--- config.mk ---
export PLATFORM = asap7
export DESIGN_NAME = alu_exec_flat
export DESIGN_NICKNAME = d
export VERILOG_FILES = /design/src/rtl/alu_exec_if.sv /design/src/rtl/alu_exec.sv /design/src/flat_wrapper.sv
export SDC_FILE = /design/constraint.sdc
export NUM_CORES = 1
export LEC_CHECK = 0
export ABC_CLOCK_PERIOD_IN_PS = 960
export BUFFER_PORTS_ARGS = -buffer_cell BUFx3_ASAP7_75t_R
export CAP_MARGIN = 20
export CORE_ASPECT_RATIO = 0.9
export CORE_MARGIN = 2
export CORE_UTILIZATION = 40
export CORNER = WC
export CTS_CLUSTER_SIZE = 16
export DETAILED_ROUTE_END_ITERATION = 12
export GPL_ROUTABILITY_DRIVEN = 0
export PLACE_DENSITY_LB_ADDON = 0.25
export SETUP_SLACK_MARGIN = 15.0
export SYNTH_ARGS = -nofsm -noshare
export SYNTH_HDL_FRONTEND = slang
export SYNTH_SLANG_ARGS = --single-unit
--- constraint.sdc ---
# times in ps, capacitances in fF
create_clock -name clk_i -period 960 [get_ports clk_i]
set_input_delay 48 -clock clk_i [delete_from_list [all_inputs] [get_ports clk_i]]
set_output_delay 48 -clock clk_i [all_outputs]
set_load 1 [all_outputs]
--- src/rtl/alu_exec_if.sv ---
// Valid/ready bundle between operand select, the execute ALU and memory/writeback.
interface alu_exec_if #(
   parameter int XLEN = 32
);
   logic            valid_i;
   logic            ready_o;
   logic [4:0]      aluc_i;
   logic [XLEN-1:0] op_a_i;
   logic [XLEN-1:0] op_b_i;
   logic            valid_o;
   logic            ready_i;
   logic [XLEN-1:0] result_o;
   logic            branch_o;
   logic            illegal_o;

   modport master (
      output valid_i, aluc_i, op_a_i, op_b_i, ready_i,
      input  ready_o, valid_o, result_o, branch_o, illegal_o
   );

   modport slave (
      input  valid_i, aluc_i, op_a_i, op_b_i, ready_i,
      output ready_o, valid_o, result_o, branch_o, illegal_o
   );
endinterface

--- src/rtl/alu_exec.sv ---
// Execute-stage ALU: one-cycle ops, iterative shifts, registered result.
// Define ALU_FAST_SHIFT_EN for a single-cycle barrel shifter instead.
module alu_exec #(
   parameter int XLEN       = 32,
   parameter int SHIFT_STEP = 1
) (
   input logic       clk_i,
   input logic       rst_ni,
   alu_exec_if.slave bus
);
   localparam int SW = $clog2(XLEN);

`ifdef ALU_FAST_SHIFT_EN
   typedef enum logic [1:0] {
      IDLE = 2'd0,
      DONE = 2'd2
   } state_t;
`else
   typedef enum logic [1:0] {
      IDLE  = 2'd0,
      SHIFT = 2'd1,
      DONE  = 2'd2
   } state_t;
`endif

   state_t state_q, state_d;

   logic [XLEN-1:0] a, b;
   logic [SW-1:0]   shamt;
   logic            accept;

   logic [XLEN-1:0] res_c;
   logic            br_c, ill_c;

   logic [XLEN-1:0] res_q;
   logic            br_q, ill_q;

   assign a      = bus.op_a_i;
   assign b      = bus.op_b_i;
   assign shamt  = b[SW-1:0];
   assign accept = bus.valid_i && (state_q == IDLE);

`ifndef ALU_FAST_SHIFT_EN
   logic shreq;
`endif

   always_comb begin
      res_c = '0;
      br_c  = 1'b0;
      ill_c = 1'b0;
`ifndef ALU_FAST_SHIFT_EN
      shreq = 1'b0;
`endif
      unique case (bus.aluc_i)
         5'b00000: res_c = a + b;
         5'b01000: res_c = a - b;
         5'b00010: res_c[0] = $signed(a) < $signed(b);
         5'b00011: res_c[0] = a < b;
         5'b00100: res_c = a ^ b;
         5'b00110: res_c = a | b;
         5'b00111: res_c = a & b;
`ifdef ALU_FAST_SHIFT_EN
         5'b00001: res_c = a << shamt;
         5'b00101: res_c = a >> shamt;
         5'b01101: res_c = XLEN'($signed(a) >>> shamt);
`else
         // shamt=0 finishes at once with A; otherwise the shifter takes over
         5'b00001, 5'b00101, 5'b01101: begin
            res_c = a;
            shreq = |shamt;
         end
`endif
         5'b10000: br_c = (a == b);
         5'b10001: br_c = (a != b);
         5'b10100: br_c = $signed(a) < $signed(b);
         5'b10101: br_c = $signed(a) >= $signed(b);
         5'b10110: br_c = a < b;
         5'b10111: br_c = a >= b;
         5'b11111: begin
            res_c = a;
            br_c  = 1'b1;
         end
         default: ill_c = 1'b1;
      endcase
   end

`ifndef ALU_FAST_SHIFT_EN
   logic [XLEN-1:0] sh_q, sh_nx;
   logic [SW-1:0]   cnt_q, cnt_nx, step;
   logic            left_q, fill_q, last;

   always_comb begin
      step   = (cnt_q < SW'(SHIFT_STEP)) ? cnt_q : SW'(SHIFT_STEP);
      cnt_nx = cnt_q - step;
      last   = (cnt_nx == '0);
      if (left_q) sh_nx = sh_q << step;
      else        sh_nx = XLEN'({{XLEN{fill_q}}, sh_q} >> step);
   end

   always_ff @(posedge clk_i or negedge rst_ni) begin
      if (!rst_ni) begin
         sh_q   <= '0;
         cnt_q  <= '0;
         left_q <= 1'b0;
         fill_q <= 1'b0;
      end else if (accept) begin
         sh_q   <= a;
         cnt_q  <= shamt;
         left_q <= (bus.aluc_i == 5'b00001);
         fill_q <= (bus.aluc_i == 5'b01101) && a[XLEN-1];
      end else if (state_q == SHIFT) begin
         sh_q  <= sh_nx;
         cnt_q <= cnt_nx;
      end
   end
`endif

   always_ff @(posedge clk_i or negedge rst_ni) begin
      if (!rst_ni) begin
         res_q <= '0;
         br_q  <= 1'b0;
         ill_q <= 1'b0;
      end else if (accept) begin
         res_q <= res_c;
         br_q  <= br_c;
         ill_q <= ill_c;
      end
`ifndef ALU_FAST_SHIFT_EN
      else if (state_q == SHIFT && last) begin
         res_q <= sh_nx;
      end
`endif
   end

   always_ff @(posedge clk_i or negedge rst_ni) begin
      if (!rst_ni) state_q <= IDLE;
      else         state_q <= state_d;
   end

   always_comb begin
      state_d     = state_q;
      bus.ready_o = 1'b0;
      bus.valid_o = 1'b0;
      unique case (state_q)
         IDLE: begin
            bus.ready_o = 1'b1;
            if (bus.valid_i) begin
`ifdef ALU_FAST_SHIFT_EN
               state_d = DONE;
`else
               state_d = shreq ? SHIFT : DONE;
`endif
            end
         end
`ifndef ALU_FAST_SHIFT_EN
         SHIFT: if (last) state_d = DONE;
`endif
         DONE: begin
            bus.valid_o = 1'b1;
            if (bus.ready_i) state_d = IDLE;
         end
         default: state_d = IDLE;
      endcase
   end

   assign bus.result_o  = res_q;
   assign bus.branch_o  = br_q;
   assign bus.illegal_o = ill_q;
endmodule

--- src/flat_wrapper.sv ---
// flat-port wrapper written by rule: the top's interface ports become plain ports
module alu_exec_flat 
#(
   parameter int XLEN       = 32,
   parameter int SHIFT_STEP = 1
)
  (clk_i, rst_ni, bus_valid_i, bus_aluc_i, bus_op_a_i, bus_op_b_i, bus_ready_i, bus_ready_o, bus_valid_o, bus_result_o, bus_branch_o, bus_illegal_o);
  alu_exec_if #(.XLEN(XLEN)) bus_i ();
  input logic clk_i;
  input logic rst_ni;
  input wire logic [$bits(bus_i.valid_i)-1:0] bus_valid_i;
  input wire logic [$bits(bus_i.aluc_i)-1:0] bus_aluc_i;
  input wire logic [$bits(bus_i.op_a_i)-1:0] bus_op_a_i;
  input wire logic [$bits(bus_i.op_b_i)-1:0] bus_op_b_i;
  input wire logic [$bits(bus_i.ready_i)-1:0] bus_ready_i;
  output wire logic [$bits(bus_i.ready_o)-1:0] bus_ready_o;
  output wire logic [$bits(bus_i.valid_o)-1:0] bus_valid_o;
  output wire logic [$bits(bus_i.result_o)-1:0] bus_result_o;
  output wire logic [$bits(bus_i.branch_o)-1:0] bus_branch_o;
  output wire logic [$bits(bus_i.illegal_o)-1:0] bus_illegal_o;
  assign bus_i.valid_i = bus_valid_i;
  assign bus_i.aluc_i = bus_aluc_i;
  assign bus_i.op_a_i = bus_op_a_i;
  assign bus_i.op_b_i = bus_op_b_i;
  assign bus_i.ready_i = bus_ready_i;
  assign bus_ready_o = bus_i.ready_o;
  assign bus_valid_o = bus_i.valid_o;
  assign bus_result_o = bus_i.result_o;
  assign bus_branch_o = bus_i.branch_o;
  assign bus_illegal_o = bus_i.illegal_o;
  alu_exec #(.XLEN(XLEN), .SHIFT_STEP(SHIFT_STEP)) u_core (.clk_i(clk_i), .rst_ni(rst_ni), .bus(bus_i));
endmodule
==> results.yml, run 1 <==
power:
  power.leakage_nw: 1654
  ir_worst_vdd_v: 0.0009024
  p_per_area_nw_per_um2: 3058
  p_total_uw: 493.4
floorplan:
  design.core.area_um2: 367.3
  die_h_um: 22.33
  start_util_pct: 40.64
  num_io_pins: 109
  placementRows: 67
  die_x_um: 24.36
  die_area_um2: 543.9
place:
  port-buffer-count: 108
  post-place-ws_ps: 295.9
  dp_hpwl_um: 3495
  placed_area_um2: 158.9
  dpl.cell_count: 1538
synth:
  synthArstFlopShare_pct: 100.0
  syn-mean-instance-area_um2: 0.1137
  synth.distinct_cells: 47
  synth-main-ff-cell: "DFFASRHQNx1"
  seq_area_frac_synth_pct: 19.05
  synth_warnings: 1
  postSynthCellCount: 1313
  ys_ff_latch: 75
  syn_area_um2: 149.3
sta:
  timing.final.ws_setup_ps: 323.4
  fin_worst_skew_ps: 7.118
  worstMarginPinSlew_ps: 234.3
  hold_viol: 0
  max-slew-margin-rel_pct: 26.77
  finalSetupViolations: 0
  min_period_ps: 636.6
  fin_setup_tns_ps: 0
  period_share_pct: 66.31
  slew_violations: 0
  fmax_mhz: 1571
  rsz0062_at_grt: "no"
critical_path:
  end_kind: "register"
  crit_path_frequent_cell: "AO21x1"
  cp_num_buf_inv: 2
  slowest_stage: "DFFASRHQNx1"
  worst-path-max-fanout: 48
  cp.arrival_ps: 726
  cp_slowest_stage_delay_ps: 164
  reg2reg_depth: 9
  required_ps: 1050
  crit_chain: "INVx2, BUFx3, OA211x2, AO21x1, AND2x2, OR3x1, AO21x1, AO21x1, OA211x2"
  r2r_start: "u_core.left_q"
  timing.rr.end: "u_core.bus.result_o[24]"
  crit_type: "reg2reg"
  cp_top_family: "compound AO/OA/AOI/OAI gates"
  worst-r2r-setup-slack_ps: 323
  worst_setup_path_start_kind: "register"
drt:
  routed-via-count: 13107
  drt_iter0_drc: 421
  drcViolationCount: 0
  post_drt_wl_per_cell_um: 2.863
  ant_nets: 0
  drt-vias-per-instance: 8.391
  drt-total-wl_um: 4472
  dr.pass1.iters: 4
grt:
  overflow: 0
  first_global_vias: 10972
  grt_pass1_wl_um: 6532
  grt_start_max_net_pins: 49
  grt_use_total_pct: 9.452
final_layout:
  diodes: 0
  final_layout_size_suffix_gt1_share_pct: 41.81
  final_cells: 1562
  finalInstanceArea_um2: 161.3
  nets: 1498
  syn2layout_area_growth_pct: 8.079
flow_run:
  cap_viol_max_count: 0
worst_hold_path:
  whs_endpoint: "u_core.state_q[1]"
  min_path_cells: 4
  min-delay-start: "bus_ready_i"
  hold_path_class: "in2reg"
cts:
  clkTransAtPathRegs_ps: 39
  h-tree-depth: 3
  cts_made_buffers: 9
  clk_latency_ps: 95
  cts_buffer_depth: 2
  cts-root-buf: "BUFx4"
  clock-sinks: 75
  cts_tree: "built"
  ctsResizeCount: 0
status:
  outcome: "finished clean"
-- layer usage --
layer  global-route usage, %  wire (um)
M5                     1.962        122
M6                         0          0
M3                     16.88       1957
M7                         0          0
M2                     24.56       1790
M4                     2.855        601
-- cell usage in the layout (no fill, tap or decap), drive strengths merged --
cell,n
OA22,10
OAI21,7
NOR3,2
OA222,3
XNOR2,56
AO22,7
MAJ,41
XOR2,38
BUF,142
TIEHI,75
AO221,46
AOI22,3
OR2,28
AND3,35
OA221,2
OA31,2
INV,158
NAND2,50
AO211,1
OA21,65
AND2,141
FA,2
OA211,57
AO222,3
AO32,43
AND4,19
AO31,3
AOI221,2
NOR2,36
OR4,13
AND5,2
OAI22,1
DFFASRHQN,75
AOI211,5
OR3,33
AOI21,12
OR5,4
AO21,206
-- area by class of cell --
class                           count  area, um2
Sequential cell                    75      28.43
Tie cell                           75      3.281
Fill cell                        1973      206.0
Multi-Input combinational cell    978      106.0
Clock inverter                      2     0.1895
Timing Repair Buffer              128      11.04
Clock buffer                       14      1.648
Tap cell                          134      3.907
Inverter                          156      6.838
-- report_power, final --
| group | internal [mW] | switching (mW) | leakage (nW) | total, mW |
|---|---|---|---|---|
| Combinational | 0.166 | 0.139 | 1450 | 0.307 |
| Sequential | 0.116 | 0.0187 | 175 | 0.135 |
| Clock | 0.0252 | 0.0266 | 31.7 | 0.0519 |
-- per-stage QoR --
| step | hold WS, ps | utilization, % |
|---|---|---|
| after detailed placement | 79.05 | 43.26 |
| final | 11.35 | 43.92 |
| after global routing | 5.825 | 43.92 |
| after CTS | 1.443 | 43.90 |
| after global placement | 78.87 | 43.26 |
| after floorplan | 19.75 | - |
-- cells in the mapped netlist, types with 36 or more instances --
cell / count / area share, %
XNOR2x2: 51 / 5.5
NOR2x1: 36 / 2.1
DFFASRHQNx1: 75 / 19
AND2x2: 141 / 8.3
AO21x1: 203 / 12
BUFx2: 91 / 4.4
MAJx2: 41 / 3.6
OA211x2: 57 / 4.5
INVx1: 156 / 4.6
OA21x2: 65 / 4.4
NAND2x1: 50 / 2.9
XOR2x2: 38 / 4.1
AO221x1: 46 / 4.5
AO32x1: 43 / 3.4
-- what timing repair did --
action,4_1_cts,5_1_grt
endpoints found under the setup margin,0,0
hold endpoints to repair,36,1
hold buffers,7,1
setup buffers,0,0
-- registers in the layout, summed over array words and instances (netlist names) --
register              cells
u_core.cnt_q              5
u_core.sh_q              32
u_core.bus.result_o      32
u_core.fill_q             1
u_core.left_q             1
u_core.bus.branch_o       1
u_core.bus.illegal_o      1
u_core.state_q            2
-- tightest hold or removal path: cells and delay by family --
kind / cells / cell delay (ps)
buf+inv: 3 / 50
compound gates: 1 / 36
-- kinds of logic after synthesis --
| logic type | count (synthesis) | synth area share [%] |
|---|---|---|
| buf+inv | 259 | 9.915 |
| simple gates | 363 | 21.84 |
| flops | 75 | 19.05 |
| other cells | 1 | 0.02931 |
| xor+xnor | 94 | 10.15 |
| fa+ha+maj | 43 | 3.878 |
| compound gates | 478 | 35.14 |
-- how the worst max path moves through the flow --
stage	to	cells after the start	from
after floorplan	u_core.bus.result_o[30]	13	bus_op_a_i[1]
after global placement	u_core.bus.result_o[28]	14	bus_op_a_i[0]
after detailed placement	u_core.bus.result_o[10]	12	bus_aluc_i[2]
after CTS	u_core.bus.result_o[24]	9	u_core.left_q
after global routing	u_core.bus.result_o[24]	9	u_core.left_q
final	u_core.bus.result_o[24]	9	u_core.left_q
(Power assumes the default switching activity.)
==> run 2, diff against run 1 <==
- ABC_CLOCK_PERIOD_IN_PS: 960 -> 600
- clock period: 960 -> 600 ps (I/O delays scaled with it)
==> run 2 against run 1 <==
Net effect: combinational power grew 64%; highest routed layer unchanged; sequential power grew 58%; sequential cell count is the same; critical endpoint unchanged; register-to-register slack lost 300 ps; non-clock buffer count grew 84.
==> results.yml, run 2 (synthesis gave the netlist of run 1 again) <==
cts:
  ctsHoldBuffers: 9
  clock-sinks: 75
  cts-root-buf: "BUFx4"
  cts_setup_buffers: 0
  cts_tree: "built"
  h-tree-depth: 3
  cts_buffer_depth: 2
  clkTransAtPathRegs_ps: 38
  cts_made_buffers: 9
  clk_latency_ps: 95
drt:
  drt_iter0_drc: 429
  drt-vias-per-instance: 8.091
  route.m4.wl_um: 614
  wl_m2_um: 1762
  drcViolationCount: 0
  highest_layer: "M5"
  drt-total-wl_um: 4506
  dr.pass1.iters: 5
  post_drt_wl_per_cell_um: 2.738
  routed-via-count: 13318
  wl_m3_um: 2023
  ant_nets: 0
final_layout:
  diodes: 0
  nets: 1582
  final_layout_size_suffix_gt1_share_pct: 45.24
  final_cell_mix: "AO21x1, INVx1, AND2x2"
  finalInstanceArea_um2: 167.9
  syn2layout_area_growth_pct: 12.48
  multi_input_area_um2: 106.1
  ff_latch_area_um2: 28.43
  post-route-util_pct: 45.71
  final_common_cell: "AO21x1"
  fillers: 2100
  final_cells: 1646
sta:
  fmax_mhz: 1749
  fin_worst_skew_ps: 6.998
  fin_hold_ws_ps: 3.325
  rsz0062_at_grt: "no"
  slew_violations: 0
  max-slew-margin-rel_pct: 41.18
  min_period_ps: 571.8
  period_share_pct: 95.30
  hold_viol: 0
  finalSetupViolations: 0
  timing.final.ws_setup_ps: 28.22
  worstMarginPinSlew_ps: 188.2
status:
  outcome: "finished clean"
floorplan:
  die_area_um2: 543.9
  num_io_pins: 109
  die_h_um: 22.33
  placementRows: 67
  design.core.area_um2: 367.3
  start_util_pct: 40.64
  die_x_um: 24.36
place:
  port-buffer-count: 108
  post-place-ws_ps: -4.888
  dpl.cell_count: 1620
  placed_area_um2: 165.3
  dp_hpwl_um: 3572
power:
  p_per_area_nw_per_um2: 4747
  power.leakage_nw: 1766
  ir_worst_vdd_v: 0.001577
critical_path:
  crit_type: "reg2reg"
  cp.arrival_ps: 661
  end_kind: "register"
  required_ps: 689
  worst_setup_path_start_kind: "register"
  worst-path-max-fanout: 42
grt:
  grt_pass1_wl_um: 6549
  first_global_vias: 11303
  grt_start_max_net_pins: 43
  grt_use_total_pct: 9.510
  overflow: 0
worst_hold_path:
  hold_path_class: "in2async"
flow_run:
  cap_viol_max_count: 0
-- run 2: cell count changes in the layout (fill, tap and decap cells not counted), moves of 2 or more --
cell,delta
INVx1,-2
BUFx2,+75
INVx3,+2
BUFx6f,+3
BUFx5,+4
INVx2,+2
-- run 2: critical path, stage by stage (launching register included) --
cell         delay, ps
DFFASRHQNx1        104
AND4x1              72
NAND2x1             29
BUFx6f              47
OA211x2             72
AO21x1              34
AND2x2              36
OR3x1               47
AO21x1              34
AO21x1              32
OA211x2             52
-- run 2: final cells by class --
type / count / area share (%)
clock buffer: 13 / 0.9205
inverter: 156 / 4.090
tap: 134 / 2.327
clock inverter: 3 / 0.1389
timing repair buffer: 212 / 10.46
tie: 75 / 1.954
sequential: 75 / 16.93
multi-input combinational: 978 / 63.17
-- run 2: report_power, final --
part           internal [mW]  total (mW)  switching, mW
clock                 0.0383      0.0804         0.0421
combinational          0.275       0.503          0.226
sequential             0.185       0.213         0.0280
-- run 2: per-layer routing --
| metal | up-vias | GRT usage [%] |
|---|---|---|
| M7 | - | 0 |
| M2 | 7323 | 24.31 |
| M3 | 944 | 17.60 |
| M6 | 0 | 0 |
| M1 | 4948 | - |
| M4 | 103 | 2.620 |
| M5 | 0 | 1.839 |
-- run 2: worst paths after layout --
kind,endpoint,slack (ps),cells after the start,start
min in group clk_i,u_core.sh_q[2],6,3,bus_op_a_i[2]
min,u_core.sh_q[26],3,4,rst_ni
max reg2reg,u_core.bus.result_o[24],28,10,u_core.cnt_q[3]
max in group asynchronous,u_core.sh_q[7],536,4,rst_ni
min reg2reg,u_core.bus.result_o[0],98,1,u_core.bus.result_o[0]
max,u_core.bus.result_o[24],28,10,u_core.cnt_q[3]
-- run 2: metrics by stage --
stage | setup TNS (ps) | power (mW)
after global placement | -0.1647 | 0.7152
after floorplan | 0 | 0.6110
final | 0 | 0.7969
after global routing | 0 | 0.8282
after CTS | 0 | 0.7977
after detailed placement | -9.686 | 0.7168
==> run 3, diff against run 2 <==
- CELL_PAD_IN_SITES_DETAIL_PLACEMENT: not set -> 1
- CELL_PAD_IN_SITES_GLOBAL_PLACEMENT: not set -> 1
- SKIP_LAST_GASP: not set -> 1
==> run 3 against run 2 <==
Net effect: worst setup slack better by 5.4 ps; final cell count about the same; first-iteration DRC count down 4.2%; fmax up 0.96%; hold slack better by 2.3 ps; sequential share of layout area about the same; count of clock-buffer cells in the layout up 1; largest power group unchanged; highest routed layer unchanged.
==> results.yml, run 3 (synthesis gave the netlist of run 1 again) <==
final_layout:
  syn2layout_area_growth_pct: 12.50
  ff_latch_area_um2: 28.43
  fillers: 2621
  post-route-util_pct: 45.72
  final_layout_size_suffix_gt1_share_pct: 45.27
  multi_input_area_um2: 106.1
  final_cell_mix: "AO21x1, INVx1, AND2x2"
  diodes: 0
  final_common_cell: "AO21x1"
  nets: 1584
drt:
  wl_m2_um: 1907
  routed-via-count: 13518
  ant_nets: 0
  drcViolationCount: 0
  drt-vias-per-instance: 8.208
  wl_m3_um: 2147
  route.m4.wl_um: 567
  post_drt_wl_per_cell_um: 2.896
  drt_iter0_drc: 411
  dr.pass1.iters: 6
  drt-total-wl_um: 4769
grt:
  grt_pass1_wl_um: 7070
  overflow: 0
  use_m4_pct: 2.086
  first_global_vias: 12148
  grt_start_max_net_pins: 46
  busiest_layer: "M2"
  gr-usage-m2_pct: 26.24
  grt_use_total_pct: 10.23
  gr-usage-m3_pct: 19.18
cts:
  cts_setup_buffers: 0
  clkTransAtPathRegs_ps: 37
  cts_tree: "built"
  cts-root-buf: "BUFx4"
  clk_latency_ps: 94
  cts_buffer_depth: 2
  clock-sinks: 75
  cts_made_buffers: 9
  h-tree-depth: 3
floorplan:
  placementRows: 67
  num_io_pins: 109
  start_util_pct: 40.64
  design.core.area_um2: 367.3
  die_area_um2: 543.9
  die_x_um: 24.36
  die_h_um: 22.33
sta:
  fmax_mhz: 1766
  hold_viol: 0
  slew_violations: 0
  rsz0062_at_grt: "no"
  finalSetupViolations: 0
  max-slew-margin-rel_pct: 30.11
  period_share_pct: 94.39
  worstMarginPinSlew_ps: 223.6
  min_period_ps: 566.4
  fin_hold_ws_ps: 5.599
  fin_worst_skew_ps: 6.764
critical_path:
  cp.arrival_ps: 653
  worst-path-max-fanout: 4
  worst_setup_path_start_kind: "register"
  end_kind: "register"
  required_ps: 686
  crit_type: "reg2reg"
status:
  outcome: "finished clean"
place:
  dp_hpwl_um: 3851
  port-buffer-count: 108
power:
  power.leakage_nw: 1768
  ir_worst_vdd_v: 0.001450
  p_per_area_nw_per_um2: 4740
flow_run:
  cap_viol_max_count: 0
worst_hold_path:
  hold_path_class: "in2reg"
[run 3: cell count changes in the layout (fill, tap and decap cells not counted)]
cell    delta
BUFx10     +1
BUFx2      +1
BUFx3      +4
BUFx5      -2
BUFx6f     +1
BUFx8      -2
INVx3      -1
INVx4      -1
[run 3: power breakdown]
group	switching (mW)	internal (mW)	total [mW]
registers	0.0278	0.185	0.213
clock network	0.0398	0.0363	0.0761
logic	0.230	0.275	0.507
[run 3: final cells by class]
type / instances / share of cell area, %
Clock buffer: 14 / 0.9204
Clock inverter: 1 / 0.04341
Inverter: 156 / 4.090
Multi-Input combinational cell: 978 / 63.16
Sequential cell: 75 / 16.93
Tap cell: 134 / 2.327
Tie cell: 75 / 1.954
Timing Repair Buffer: 214 / 10.58
[run 3: worst max-delay path: stages (launching register included)]
cell and delay [ps]:
DFFASRHQNx1 105, AND4x1 71, NAND2x1 28, OA211x2 59, AO21x1 34, AND2x2 38
OR5x1 66, AO221x1 48, OR3x1 49, OA211x2 58
[run 3: what timing repair did]
item | 4_1_cts | 5_1_grt
hold buffers | 5 | 0
endpoints found under the hold margin | 33 | 0
gates resized for setup | 0 | 0
[run 3: path summary, 6_finish.rpt]
kind	start	to	slack, ps	cells past startpoint
min in group asynchronous	rst_ni	u_core.bus.result_o[12]	17	4
max	u_core.cnt_q[1]	u_core.bus.result_o[25]	34	9
max in group asynchronous	rst_ni	u_core.bus.result_o[21]	499	4
max reg2reg	u_core.cnt_q[1]	u_core.bus.result_o[25]	34	9
min	bus_op_a_i[13]	u_core.sh_q[13]	6	3
min reg2reg	u_core.bus.result_o[0]	u_core.bus.result_o[0]	98	1
[run 3: layer usage]
metal  vias to the layer above  part of all wire (%)
M7                           -                     0
M6                           0                     0
M5                           0                   3.1
M4                          96                    12
M3                         859                    45
M2                        7612                    40
M1                        4951                     -
[run 3: per-stage QoR]
step                      setup TNS [ps]  instances  instance area [um2]  worst slack, ps  power [mW]
after floorplan                        0       1387                153.3            14.92      0.6110
after global placement            -44.92       1627                165.9           -18.19      0.7174
after CTS                              0       1647                167.9            35.19      0.7975
final                                  0       1647                167.9            33.65      0.7960
after detailed placement          -78.01       1627                165.9           -25.55      0.7219
after global routing                   0       1647                167.9            19.14      0.8288
